`config.mk`:
```
export PLATFORM = ihp-sg13g2
export DESIGN_NAME = seq_pattern_gen
export DESIGN_NICKNAME = d
export VERILOG_FILES = /design/src/rtl/seq_pattern_gen.sv
export SDC_FILE = /design/constraint.sdc
export NUM_CORES = 1
export LEC_CHECK = 0
export ABC_AREA = 1
export BUFFER_PORTS_ARGS = -buffer_cell sg13g2_buf_2
export CORE_MARGIN = 22
export CORE_UTILIZATION = 51
export CTS_CLUSTER_SIZE = 8
export DETAILED_ROUTE_END_ITERATION = 12
export HOLD_SLACK_MARGIN = 0.12
export PLACE_DENSITY = 0.77
export SLEW_MARGIN = 10
export SYNTH_ARGS = -nofsm -noshare
export SYNTH_HDL_FRONTEND = slang
export SYNTH_SLANG_ARGS = --single-unit
```
`constraint.sdc`:
```
create_clock -name clk -period 0.9 [get_ports clk]
set_input_delay 0.18 -clock clk [delete_from_list [all_inputs] [get_ports clk]]
set_output_delay 0.18 -clock clk [all_outputs]
set_load 0.02 [all_outputs]
```
`src/rtl/seq_pattern_gen.sv`:
```
// Purpose : serial pattern transmitter, WIDTH-bit pattern MSB-first, repeated rep_cnt+1 times.
// Latency : first bit on x on the same edge that accepts start; one bit per clock, no gaps.
// Backpr. : none; start is ignored while busy or in DONE, abort ends a run with no done pulse.
//
// Ports:
//   clk, rst            rising-edge clock, asynchronous active-high reset
//   start, abort        run request (IDLE only) / synchronous abort (SHIFT only)
//   pattern, rep_cnt    pattern bits and extra repetitions, sampled when start is accepted
//   x, x_valid          registered serial bit and its qualifier
//   busy, done          high in SHIFT / one-cycle pulse after the final bit
//   exp_hits            overlapping "11" count, only when SEQ_GEN_HITS_EN is defined
module seq_pattern_gen #(
  parameter int WIDTH = 8,
  parameter int REP_W = 4
`ifdef SEQ_GEN_HITS_EN
  , parameter int HIT_W = 8
`endif
) (
  input  logic             clk,
  input  logic             rst,
  input  logic             start,
  input  logic             abort,
  input  logic [WIDTH-1:0] pattern,
  input  logic [REP_W-1:0] rep_cnt,
  output logic             x,
  output logic             x_valid,
  output logic             busy,
  output logic             done
`ifdef SEQ_GEN_HITS_EN
  , output logic [HIT_W-1:0] exp_hits
`endif
);

  localparam int IW = $clog2(WIDTH);
  localparam logic [IW-1:0] LAST = IW'(WIDTH - 1);

  typedef enum logic [1:0] {IDLE, SHIFT, DONE} state_t;

  state_t           state_q, state_d;
  logic [WIDTH-1:0] pat_q, pat_d;
  // sreg_q holds the bits still to be shown; its MSB is the next bit for x.
  logic [WIDTH-1:0] sreg_q, sreg_d;
  logic [REP_W-1:0] rep_q, rep_d;
  logic [IW-1:0]    idx_q, idx_d;
  logic             x_d, xv_d, busy_d, done_d;
`ifdef SEQ_GEN_HITS_EN
  logic [HIT_W-1:0] hits_d;
`endif

  always_comb begin
    state_d = state_q;
    pat_d   = pat_q;
    sreg_d  = sreg_q;
    rep_d   = rep_q;
    idx_d   = idx_q;
    x_d     = 1'b0;
    xv_d    = 1'b0;
    busy_d  = 1'b0;
    done_d  = 1'b0;
`ifdef SEQ_GEN_HITS_EN
    hits_d  = exp_hits;
`endif
    case (state_q)
      IDLE: begin
        if (start) begin
          state_d = SHIFT;
          pat_d   = pattern;
          rep_d   = rep_cnt;
          idx_d   = '0;
          x_d     = pattern[WIDTH-1];
          sreg_d  = {pattern[WIDTH-2:0], 1'b0};
          xv_d    = 1'b1;
          busy_d  = 1'b1;
`ifdef SEQ_GEN_HITS_EN
          hits_d  = '0;
`endif
        end
      end
      SHIFT: begin
        if (abort) begin
          state_d = IDLE;
        end else if (idx_q == LAST) begin
          if (rep_q != '0) begin
            // Wrap straight back to the MSB of the latched pattern: no gap cycle.
            rep_d  = rep_q - REP_W'(1);
            idx_d  = '0;
            x_d    = pat_q[WIDTH-1];
            sreg_d = {pat_q[WIDTH-2:0], 1'b0};
            xv_d   = 1'b1;
            busy_d = 1'b1;
          end else begin
            state_d = DONE;
            done_d  = 1'b1;
          end
        end else begin
          idx_d  = idx_q + IW'(1);
          x_d    = sreg_q[WIDTH-1];
          sreg_d = sreg_q << 1;
          xv_d   = 1'b1;
          busy_d = 1'b1;
        end
      end
      DONE: begin
        state_d = IDLE;
      end
      default: begin
        state_d = IDLE;
      end
    endcase
`ifdef SEQ_GEN_HITS_EN
    // x still holds the previous bit of this run while a next bit is being emitted.
    if (state_q == SHIFT && xv_d && x_d && x && (exp_hits != '1)) begin
      hits_d = exp_hits + HIT_W'(1);
    end
`endif
  end

  always_ff @(posedge clk or posedge rst) begin
    if (rst) begin
      state_q <= IDLE;
      pat_q   <= '0;
      sreg_q  <= '0;
      rep_q   <= '0;
      idx_q   <= '0;
      x       <= 1'b0;
      x_valid <= 1'b0;
      busy    <= 1'b0;
      done    <= 1'b0;
    end else begin
      state_q <= state_d;
      pat_q   <= pat_d;
      sreg_q  <= sreg_d;
      rep_q   <= rep_d;
      idx_q   <= idx_d;
      x       <= x_d;
      x_valid <= xv_d;
      busy    <= busy_d;
      done    <= done_d;
    end
  end

`ifdef SEQ_GEN_HITS_EN
  always_ff @(posedge clk or posedge rst) begin
    if (rst) begin
      exp_hits <= '0;
    end else begin
      exp_hits <= hits_d;
    end
  end
`endif

endmodule
```
==> results_dict.tcl, run 1 <==
set metrics [dict create \
    run_status "finished, violations left" \
    violations_in_the_final_reports "negative setup slack" \
    vias 1357 \
    syn_nets 194 \
    grtUsageTotal 0.0537 \
    syn-cell-area_sq_um 2650 \
    grt_remaining_overflow 0 \
    finClkSkew_ns 0.00221 \
    drc 0 \
    clock_tree_root "sg13g2_buf_4" \
    critical_path_peak_fanout 8 \
    fin_tns_setup_ns -1.43 \
    clock_sink_count 27 \
    slew_viol_final 0 \
    ff2ff_setup_slack_ns -0.11 \
    report.final.setup_viol 17 \
    pins_over_their_fanout_limit 0 \
    power_density_nw_per_um2 1090 \
    wire_length_of_the_first_global_routing_pass_um 8220 \
    tritoncts.num_buffers 5 \
    cts-htree-levels 2 \
    path_class "reg2reg" \
    power.sequential.fraction 0.571 \
    finalCritPeriodShare 1.12 \
    initial_antenna_violation_count 0 \
    synth_top_area_cell "sg13g2_dfrbpq_1" \
    tightestPinTransition_ns 0.190 \
    num-nets-final 257 \
    dpl_cell_area_sq_um 3040 \
    gp_congestion 0.489 \
    syn_inst 178 \
    detail_route.wirelength.metal2_um 2780 \
    rr_startpoint "rep_q[1]" \
    worstSetupEndpointType "flip-flop" \
    post-route-min-period_ns 1.01 \
    finalWirelength_um 5270 \
    synthesis.area_per_instance_sq_um 14.9 \
    synth_area_leaders "sg13g2_dfrbpq_1 50%, sg13g2_nand2_1 15%, sg13g2_nand3_1 6.8%" \
    min-delay-path-class "in2reg" \
    switching_share 0.255 \
    rsz_0062_raised_after_global_routing "yes" \
    cap_violations 0 \
    layout.cells.most_common "sg13g2_nand2_1" \
    timing.critical_path.arrival_ns 1.10 \
    initialDrtViolationCount 92 \
    hold_viol 0 \
    power.combinational.fraction 0.304 \
    netlist-cell-type-count 22 \
    place.port_buffers 19 \
    floorplan.io_pins 20 \
    timing.slew.headroom 0.924 \
    route.detailed.wl_per_inst_um 21.9 \
    r2r-end "sreg_q[7]" \
    post-route-util 0.694 \
    dpl.hpwl_um 3750 \
    detail_route.vias_per_cell 5.65 \
    initial_core_util 0.541 \
    critical_path.startpoint_type "flip-flop" \
    crit_path_start "rep_q[1]" \
    yosys_warnings 1 \
    p_int_mw 2.77 \
    finalInstanceArea_sq_um 3400 \
    number_of_storage_elements_in_the_synthesis_netlist 27 \
    tapcell.inserted 0 \
    detailedRoute.firstPassIterationCount 4 \
    power_leakage_nw 125 \
    die_w_um 116 \
    cts_tree "built" \
    wl_metal4_um 280 \
    clock.fmax_mhz 989 \
    vdd_ir_drop_max_uv 9680 \
    grt_max_degree 9 \
    share_clk_of_total_power 0.125 \
    synth_largest_type_area_fraction 0.499 \
    clk_latency_ns 0.20 \
    worst-r2r-cell-count 8 \
    area_growth_pct 28.1 \
    drive_above_1_share 0.375 \
    reg_clk_slew_reported_paths_ns 0.05 \
    cp-endpoint "sreg_q[7]" \
    route.antenna.remaining_nets 0 \
    via_count_of_the_first_global_routing_pass 1372 \
    critPathRequiredTime_ns 0.99 \
    detailroute.wirelength.metal3_um 2200 \
    max_clock_buf_depth 2 \
    die-height_um 116 \
    die_area_sq_um 13500 \
    most_used_cells_in_the_layout_excluding_fill_and_tap_cells "35 x sg13g2_nand2_1, 32 x sg13g2_nand2_2, 27 x sg13g2_dfrbpq_1, 27 x sg13g2_buf_2, 25 x sg13g2_buf_1" \
    place_ws_ns -0.0588 \
    p_switching_uw 947 \
    placement_rows 18 \
    n_antenna_cell 0 \
    ys_seq_area_frac 0.499 \
    layout_setup_ws_ns -0.111 \
    core_sq_um 4900 \
]
-- sequential cells by signal, summed over array words and instances (netlist names) --
| name | flops |
|---|---|
| idx_q | 3 |
| pat_q | 8 |
| done | 1 |
| busy | 1 |
| sreg_q | 7 |
| rep_q | 4 |
| x | 1 |
| state_q | 2 |
-- power by group through the flow --
stage / Sequential (mW) / Combinational, mW / Clock, mW
after floorplan: 2.13 / 0.556 / 0
after global placement: 2.12 / 0.818 / 0
after detailed placement: 2.13 / 0.856 / 0
after CTS: 2.11 / 0.948 / 0.471
after global routing: 2.13 / 1.24 / 0.513
final: 2.12 / 1.13 / 0.465
-- cell families (layout without fill, tap and decap cells) --
group,after synthesis,after routing,synth area share
DFF,27,27,0.499
and+or+nand+nor,117,117,0.373
buffers and inverters,19,81,0.0595
muxes,4,4,0.0274
xor gates and xnor gates,2,2,0.0109
AOI/OAI and AO/OA,9,9,0.0308
-- worst min path at each step --
stage | cells past startpoint | endpoint | start
global route | 3 | pat_q[2] | pattern[2]
detailed placement | 2 | sreg_q[7] | sreg_q[7]
global placement | 2 | sreg_q[1] | sreg_q[1]
floorplan | 1 | done | abort
CTS | 3 | pat_q[2] | pattern[2]
finish | 3 | pat_q[2] | pattern[2]
-- final cells by class --
| type | instances | area (sq um) |
|---|---|---|
| fill | 206 | 1500 |
| sequential | 27 | 1320 |
| clock inverter | 1 | 5.44 |
| timing repair buffer | 65 | 662 |
| multi-input combinational | 132 | 1280 |
| inverter | 10 | 56.2 |
| clock buffer | 5 | 72.6 |
-- stage by stage --
step / hold slack [ns] / power (mW) / cells
finish: 0.146 / 3.72 / 240
global route: 0.151 / 3.89 / 240
CTS: 0.143 / 3.53 / 235
detailed placement: 0.287 / 2.99 / 219
global placement: 0.285 / 2.94 / 219
floorplan: 0.239 / 2.69 / 178
-- timing repair --
action                                  in CTS  in global routing
endpoints found under the setup margin      17                 22
setup buffers                                9                  6
cloned                                       0                  0
resized for setup                           15                 25
pin swaps                                   15                  6
endpoints found under the hold margin        2                  0
hold buffers                                 1                  0
-- layer usage --
| metal | up-vias | part of all wire | GRT usage |
|---|---|---|---|
| Metal1 | 705 | - | - |
| Metal2 | 600 | 0.53 | 0.141 |
| Metal3 | 52 | 0.42 | 0.0791 |
| Metal4 | 0 | 0.053 | 0.00348 |
| Metal5 | - | 0 | 0 |
-- cell usage after synthesis --
cell,number
sg13g2_a21oi_1,2
sg13g2_and2_1,1
sg13g2_buf_1,3
sg13g2_buf_2,3
sg13g2_buf_4,2
sg13g2_buf_8,1
sg13g2_dfrbpq_1,27
sg13g2_inv_1,9
sg13g2_inv_2,1
sg13g2_mux2_1,4
sg13g2_nand2_1,56
sg13g2_nand2_2,11
sg13g2_nand2b_1,11
sg13g2_nand3_1,20
sg13g2_nor2_1,7
sg13g2_nor2_2,4
sg13g2_nor2b_2,2
sg13g2_nor3_1,4
sg13g2_nor3_2,1
sg13g2_o21ai_1,7
sg13g2_xnor2_1,1
sg13g2_xor2_1,1
-- critical path, cell delays in order, from the launching register on --
cell             delay [ns]
sg13g2_dfrbpq_1        0.19
sg13g2_nor2_2          0.09
sg13g2_nand3_1         0.13
sg13g2_buf_1           0.11
sg13g2_nor3_2          0.11
sg13g2_nor2_2          0.09
sg13g2_buf_8           0.10
sg13g2_nand2_2         0.04
sg13g2_nand2_2         0.04
Note: power is estimated with default switching activity, not from simulation.
==> inputs of run 2 (changes only) <==
--- a/config.mk
+++ b/config.mk
@@ -12,7 +12,8 @@
 export CTS_CLUSTER_SIZE = 8
 export DETAILED_ROUTE_END_ITERATION = 12
 export HOLD_SLACK_MARGIN = 0.12
-export PLACE_DENSITY = 0.77
+export MAX_ROUTING_LAYER = Metal4
+export PLACE_DENSITY = 0.78
 export SLEW_MARGIN = 10
 export SYNTH_ARGS = -nofsm -noshare
 export SYNTH_HDL_FRONTEND = slang
==> run 2 against run 1 <==
  * Setup slack better by 0.067 ns
  * The run still ends with negative setup slack unresolved
  * Core utilization is 1.7 points lower
  * Via count is 1.8% lower
  * Highest routed layer unchanged
  * Count of clock-buffer cells in the layout unchanged
  * Fmax increased by 7.1%
  * Critical endpoint is now sreg_q[3]
==> results_dict.tcl, run 2 (same netlist as run 1, synthesis figures left out) <==
set metrics [dict create \
    timing.critical_path.arrival_ns 1.03 \
    max_clock_buf_depth 2 \
    ff_latch_area_sq_um 1330 \
    detailedRoute.firstPassIterationCount 4 \
    vdd_ir_drop_max_uv 8060 \
    final-instance-count-excl-fill 235 \
    hold_viol 0 \
    initialDrtViolationCount 80 \
    detail_route.vias_per_cell 5.67 \
    place_ws_ns -0.0409 \
    cap_violations 0 \
    layout.cells.most_common "sg13g2_nand2_1" \
    layout_setup_ws_ns -0.0438 \
    layout.filler_cells 246 \
    num-nets-final 252 \
    finalCritPeriodShare 1.05 \
    clk_latency_ns 0.20 \
    tapcell.inserted 0 \
    initial_core_util 0.541 \
    post-route-min-period_ns 0.944 \
    wire_length_of_the_first_global_routing_pass_um 8340 \
    grt_remaining_overflow 0 \
    floorplan.io_pins 20 \
    cts_tree "built" \
    crit_path_cell_trace "nor2b_2, inv_4, nor2_2, buf_2, nand2_2, buf_8, nand3_1, nand2_1" \
    place_inst 219 \
    tritoncts.num_buffers 5 \
    run_status "finished, violations left" \
    vias 1332 \
    path_class "reg2reg" \
    die_w_um 116 \
    critical_path.startpoint_type "flip-flop" \
    clock_sink_count 27 \
    worstSetupEndpointType "flip-flop" \
    via_count_of_the_first_global_routing_pass 1386 \
    area_growth_pct 25.0 \
    critPathRequiredTime_ns 0.98 \
    gp_congestion 0.602 \
    reg_clk_slew_reported_paths_ns 0.05 \
    tightestPinTransition_ns 0.181 \
    worst_path_largest_cell_delay_ns 0.20 \
    route.antenna.remaining_nets 0 \
    largestRegisters "pat_q: 8 flops, sreg_q: 7 flops, rep_q: 4 flops" \
    finalWirelength_um 4930 \
    place.port_buffers 19 \
    whs_ns 0.156 \
    dpl.hpwl_um 3790 \
    cts-htree-levels 2 \
    n_antenna_cell 0 \
    most_used_cells_in_the_layout_excluding_fill_and_tap_cells "43 x sg13g2_nand2_1, 25 x sg13g2_buf_1, 24 x sg13g2_nand2_2, 24 x sg13g2_dfrbpq_1, 24 x sg13g2_buf_2" \
    power_density_nw_per_um2 1080 \
    die_area_sq_um 13500 \
    violations_in_the_final_reports "negative setup slack" \
    grtUsageTotal 0.0751 \
    cells_on_worst_hold_path 3 \
    largest-register "pat_q" \
    power_mw 3.59 \
    finClkSkew_ns 0.00585 \
    initial_antenna_violation_count 0 \
    timing.critical_path.slowest_stage_cell "sg13g2_dfrbpq_2" \
    clock_tree_root "sg13g2_buf_4" \
    die-height_um 116 \
    core_sq_um 4900 \
    pins_over_their_fanout_limit 0 \
    grt_max_degree 9 \
    report.final.setup_viol 14 \
    timing.slew.headroom 0.928 \
    slew_viol_final 0 \
    multi_input_comb_area_sq_um 1240 \
    rsz_0062_raised_after_global_routing "yes" \
    critical_path_peak_fanout 7 \
    power_leakage_nw 120 \
    largest_register_ff_count 8 \
    drive_above_1_share 0.332 \
    clock.fmax_mhz 1060 \
    min-delay-path-class "in2reg" \
    placement_rows 18 \
    drc 0 \
    worst-r2r-cell-count 8 \
    route.detailed.wl_per_inst_um 21.0 \
]
-- run 2: changes by cell type in the layout (fill, tap and decap cells not counted), sizes merged --
cell	before	now
buf	69	64
-- run 2: worst max-delay path, delay by kind of cell (launching register included) --
kind / cells / cell delay, ns
buf+inv: 3 / 0.24
simple gates: 5 / 0.38
flops: 1 / 0.20
-- run 2: layout make-up --
| cell class | count | share of cell area |
|---|---|---|
| inverters | 10 | 0.0181 |
| multi-input cells | 132 | 0.373 |
| flip-flops and latches | 27 | 0.400 |
| repair buffers | 60 | 0.185 |
| clock inverters | 1 | 0.00164 |
| clock buffers | 5 | 0.0219 |
-- run 2: final timing paths --
| path | startpoint | to | slack (ns) |
|---|---|---|---|
| max | state_q[0] | sreg_q[3] | -0.04 |
| min | pattern[1] | pat_q[1] | 0.16 |
| max reg2reg | state_q[0] | sreg_q[3] | -0.04 |
| min reg2reg | sreg_q[5] | sreg_q[5] | 0.30 |
| max in group asynchronous | rst | sreg_q[7] | 0.39 |
| min in group asynchronous | rst | pat_q[1] | 0.31 |
-- run 2: report_power, final --
group          total, mW  internal, mW  switching (mW)
combinational       1.01         0.485           0.524
sequential          2.12          2.02          0.0988
clock              0.468         0.209           0.259
total               3.59          2.71           0.882
-- run 2: routing by layer --
metal   GRT usage  up-vias  share of wire  wire, um
Metal2      0.148      594           0.56      2780
Metal5          -        -              0         0
Metal1          -      699              -         -
Metal3     0.0770       39           0.39      1930
Metal4          0        0          0.046       226
-- run 2: through the flow --
stage	setup TNS, ns	area, sq um	util
after floorplan	0	2650	-
after global placement	0	3060	0.626
after detailed placement	-0.369	3060	0.626
after CTS	-0.440	3230	0.659
after global routing	-1.51	3320	0.677
final	-0.485	3320	0.677
-- run 2: repair_timing --
action	4_1_cts	5_1_grt
setup buffers	6	4
setup endpoints to repair	14	24
pin swaps	11	10
gates cloned	0	0
endpoints found under the hold margin	0	2
hold buffers	0	1
gates resized for setup	13	13
==> inputs of run 3 (changes only) <==
--- a/config.mk
+++ b/config.mk
@@ -7,8 +7,11 @@
 export LEC_CHECK = 0
 export ABC_AREA = 1
 export BUFFER_PORTS_ARGS = -buffer_cell sg13g2_buf_2
+export CAP_MARGIN = 25
+export CELL_PAD_IN_SITES_DETAIL_PLACEMENT = 1
+export CELL_PAD_IN_SITES_GLOBAL_PLACEMENT = 1
 export CORE_MARGIN = 22
-export CORE_UTILIZATION = 51
+export CORE_UTILIZATION = 40
 export CTS_CLUSTER_SIZE = 8
 export DETAILED_ROUTE_END_ITERATION = 12
 export HOLD_SLACK_MARGIN = 0.12
==> run 3 against run 2 <==
  * The run still ends with negative setup slack unresolved
  * Register-to-register slack worse by 0.16 ns
  * Clock power up 4.3%
  * Flip-flop and latch count stayed put
  * Total power grew 5.6%
  * Non-clock buffer count up 17
  * Routed wire length rose by 31%
  * Global-route usage barely moved
  * Core utilization fell by 14 points
  * Sequential power is essentially flat
  * Critical path depth unchanged
  * Final cell count increased by 7.2%
  * Critical endpoint is now sreg_q[5]
  * Largest cell class unchanged
==> results_dict.tcl, run 3 (same netlist as run 1, synthesis figures left out) <==
set metrics [dict create \
    cap_violations 0 \
    grt_max_degree 9 \
    die_w_um 125 \
    crit_path_cell_trace "nor2_2, nand3_1, buf_1, nor3_2, nor2_2, buf_8, nand2_2, nand2_1" \
    min-delay-path-class "in2reg" \
    tightestPinTransition_ns 0.196 \
    critical_path_peak_fanout 6 \
    multi_input_comb_area_sq_um 1250 \
    finalCritPeriodShare 1.23 \
    clock_sink_count 27 \
    cp_num_cells 8 \
    timing.critical_path.max_delay_family "simple AND/OR/NAND/NOR gates" \
    largest-register "pat_q" \
    violations_in_the_final_reports "negative setup slack" \
    cp-endpoint "sreg_q[5]" \
    drc 0 \
    route.antenna.remaining_nets 0 \
    number_of_buffer_and_inverter_instances_along_the_worst_setup_path 2 \
    run_status "finished, violations left" \
    initial_core_util 0.412 \
    gp_congestion 0.618 \
    timing.critical_path.arrival_ns 1.19 \
    post-route-min-period_ns 1.11 \
    slew_viol_final 0 \
    vdd_ir_drop_max_uv 9950 \
    most_used_cells_in_the_layout_excluding_fill_and_tap_cells "41 x sg13g2_nand2_1, 38 x sg13g2_buf_1, 26 x sg13g2_nand2_2, 26 x sg13g2_dfrbpq_1, 25 x sg13g2_buf_2" \
    path_class "reg2reg" \
    grt_remaining_overflow 0 \
    switching_share 0.267 \
    die_area_sq_um 15700 \
    timing.slew.headroom 0.922 \
    clock_tree_root "sg13g2_buf_4" \
    place.port_buffers 19 \
    highest_layer "Metal4" \
    critical_path.startpoint_type "flip-flop" \
    reg_clk_slew_reported_paths_ns 0.06 \
    largestRegisters "pat_q: 8 flops, sreg_q: 7 flops, rep_q: 4 flops" \
    dpl_cell_area_sq_um 3030 \
    finClkSkew_ns 0.00862 \
    detail_route.vias_per_cell 5.74 \
    layout.cells.most_common "sg13g2_nand2_1" \
    wire_length_of_the_first_global_routing_pass_um 9640 \
    area_growth_pct 30.8 \
    finalWirelength_um 6480 \
    power.combinational.fraction 0.313 \
    fin_tns_setup_ns -2.62 \
    crit_path_start "rep_q[1]" \
    drive_above_1_share 0.329 \
    final-instance-count-excl-fill 252 \
    hold_viol 0 \
    detailroute.wirelength.metal3_um 2590 \
    route.detailed.wl_per_inst_um 25.7 \
    detailedRoute.firstPassIterationCount 4 \
    power_leakage_nw 177 \
    p_switching_mw 1.01 \
    post-route-util 0.539 \
    clock.fmax_mhz 903 \
    ff_latch_area_sq_um 1320 \
    power_density_nw_per_um2 1090 \
    place_inst 218 \
    worstSetupEndpointType "flip-flop" \
    max_clock_buf_depth 2 \
    worst_path_largest_cell_delay_ns 0.21 \
    share_clk_of_total_power 0.129 \
    clk_latency_ns 0.20 \
    critPathRequiredTime_ns 0.98 \
    p_int_mw 2.78 \
    initial_antenna_violation_count 0 \
    grtUsageTotal 0.0755 \
    core_sq_um 6440 \
    detail_route.wirelength.metal2_um 3720 \
    placement_rows 21 \
    initialDrtViolationCount 55 \
    largest_register_ff_count 8 \
    timing.critical_path.slowest_stage_cell "sg13g2_dfrbpq_2" \
    report.final.setup_viol 17 \
    floorplan.io_pins 20 \
    cts_tree "built" \
    tapcell.inserted 0 \
    num-nets-final 269 \
    ff2ff_setup_slack_ns -0.21 \
    whs_ns 0.155 \
    n_antenna_cell 0 \
    layout_setup_ws_ns -0.208 \
    cts-htree-levels 2 \
    worst-r2r-cell-count 8 \
    rsz_0062_raised_after_global_routing "yes" \
    rr_startpoint "rep_q[1]" \
    place_ws_ns -0.0906 \
    power.sequential.fraction 0.559 \
    pins_over_their_fanout_limit 0 \
    tritoncts.num_buffers 5 \
    layout.filler_cells 468 \
    r2r-end "sreg_q[5]" \
    via_count_of_the_first_global_routing_pass 1519 \
    power_mw 3.79 \
    vias 1447 \
    finalInstanceArea_sq_um 3470 \
    crit_top_cell "sg13g2_nor2_2" \
    wl_metal4_um 167 \
    die-height_um 125 \
    dpl.hpwl_um 4200 \
]
-- run 3: power by group through the flow --
stage,clock [mW],sequential [mW],combinational (mW)
2_1_floorplan,0,2.13,0.556
5_1_grt,0.537,2.14,1.28
3_5_place_dp,0,2.13,0.870
3_3_place_gp,0,2.12,0.825
4_1_cts,0.484,2.11,1.01
6_report,0.488,2.12,1.19
-- run 3: repair_timing --
action	CTS	global route
hold endpoints to repair	1	0
setup buffers	18	11
pin swaps	17	7
hold buffers	2	0
gates resized for setup	12	21
endpoints found under the setup margin	18	22
-- run 3: worst min path at each step --
stage | from | end | cells past startpoint | slack [ns]
floorplan | abort | done | 1 | 0.24
global placement | sreg_q[1] | sreg_q[1] | 2 | 0.28
detailed placement | sreg_q[3] | sreg_q[3] | 2 | 0.29
CTS | pattern[1] | pat_q[1] | 3 | 0.15
global route | pattern[1] | pat_q[1] | 3 | 0.16
finish | pattern[1] | pat_q[1] | 3 | 0.16
-- run 3: layout make-up --
cell class | instances | share of cell area
clock buffer | 5 | 0.0209
sequential | 27 | 0.382
clock inverter | 1 | 0.00157
multi-input combinational | 132 | 0.361
timing repair buffer | 77 | 0.217
inverter | 10 | 0.0173
-- run 3: routing by layer --
metal   vias up  GRT usage
Metal3       30     0.0804
Metal2      685      0.144
Metal4        0          0
Metal1      732          -
Metal5        -          -
-- run 3: worst reg2reg max path: stages (launching register included) --
cell and delay (ns):
sg13g2_dfrbpq_2 0.21, sg13g2_nor2_2 0.08, sg13g2_nand3_1 0.17, sg13g2_buf_1 0.12, sg13g2_nor3_2 0.14, sg13g2_nor2_2 0.09, sg13g2_buf_8 0.10, sg13g2_nand2_2 0.03
sg13g2_nand2_1 0.05
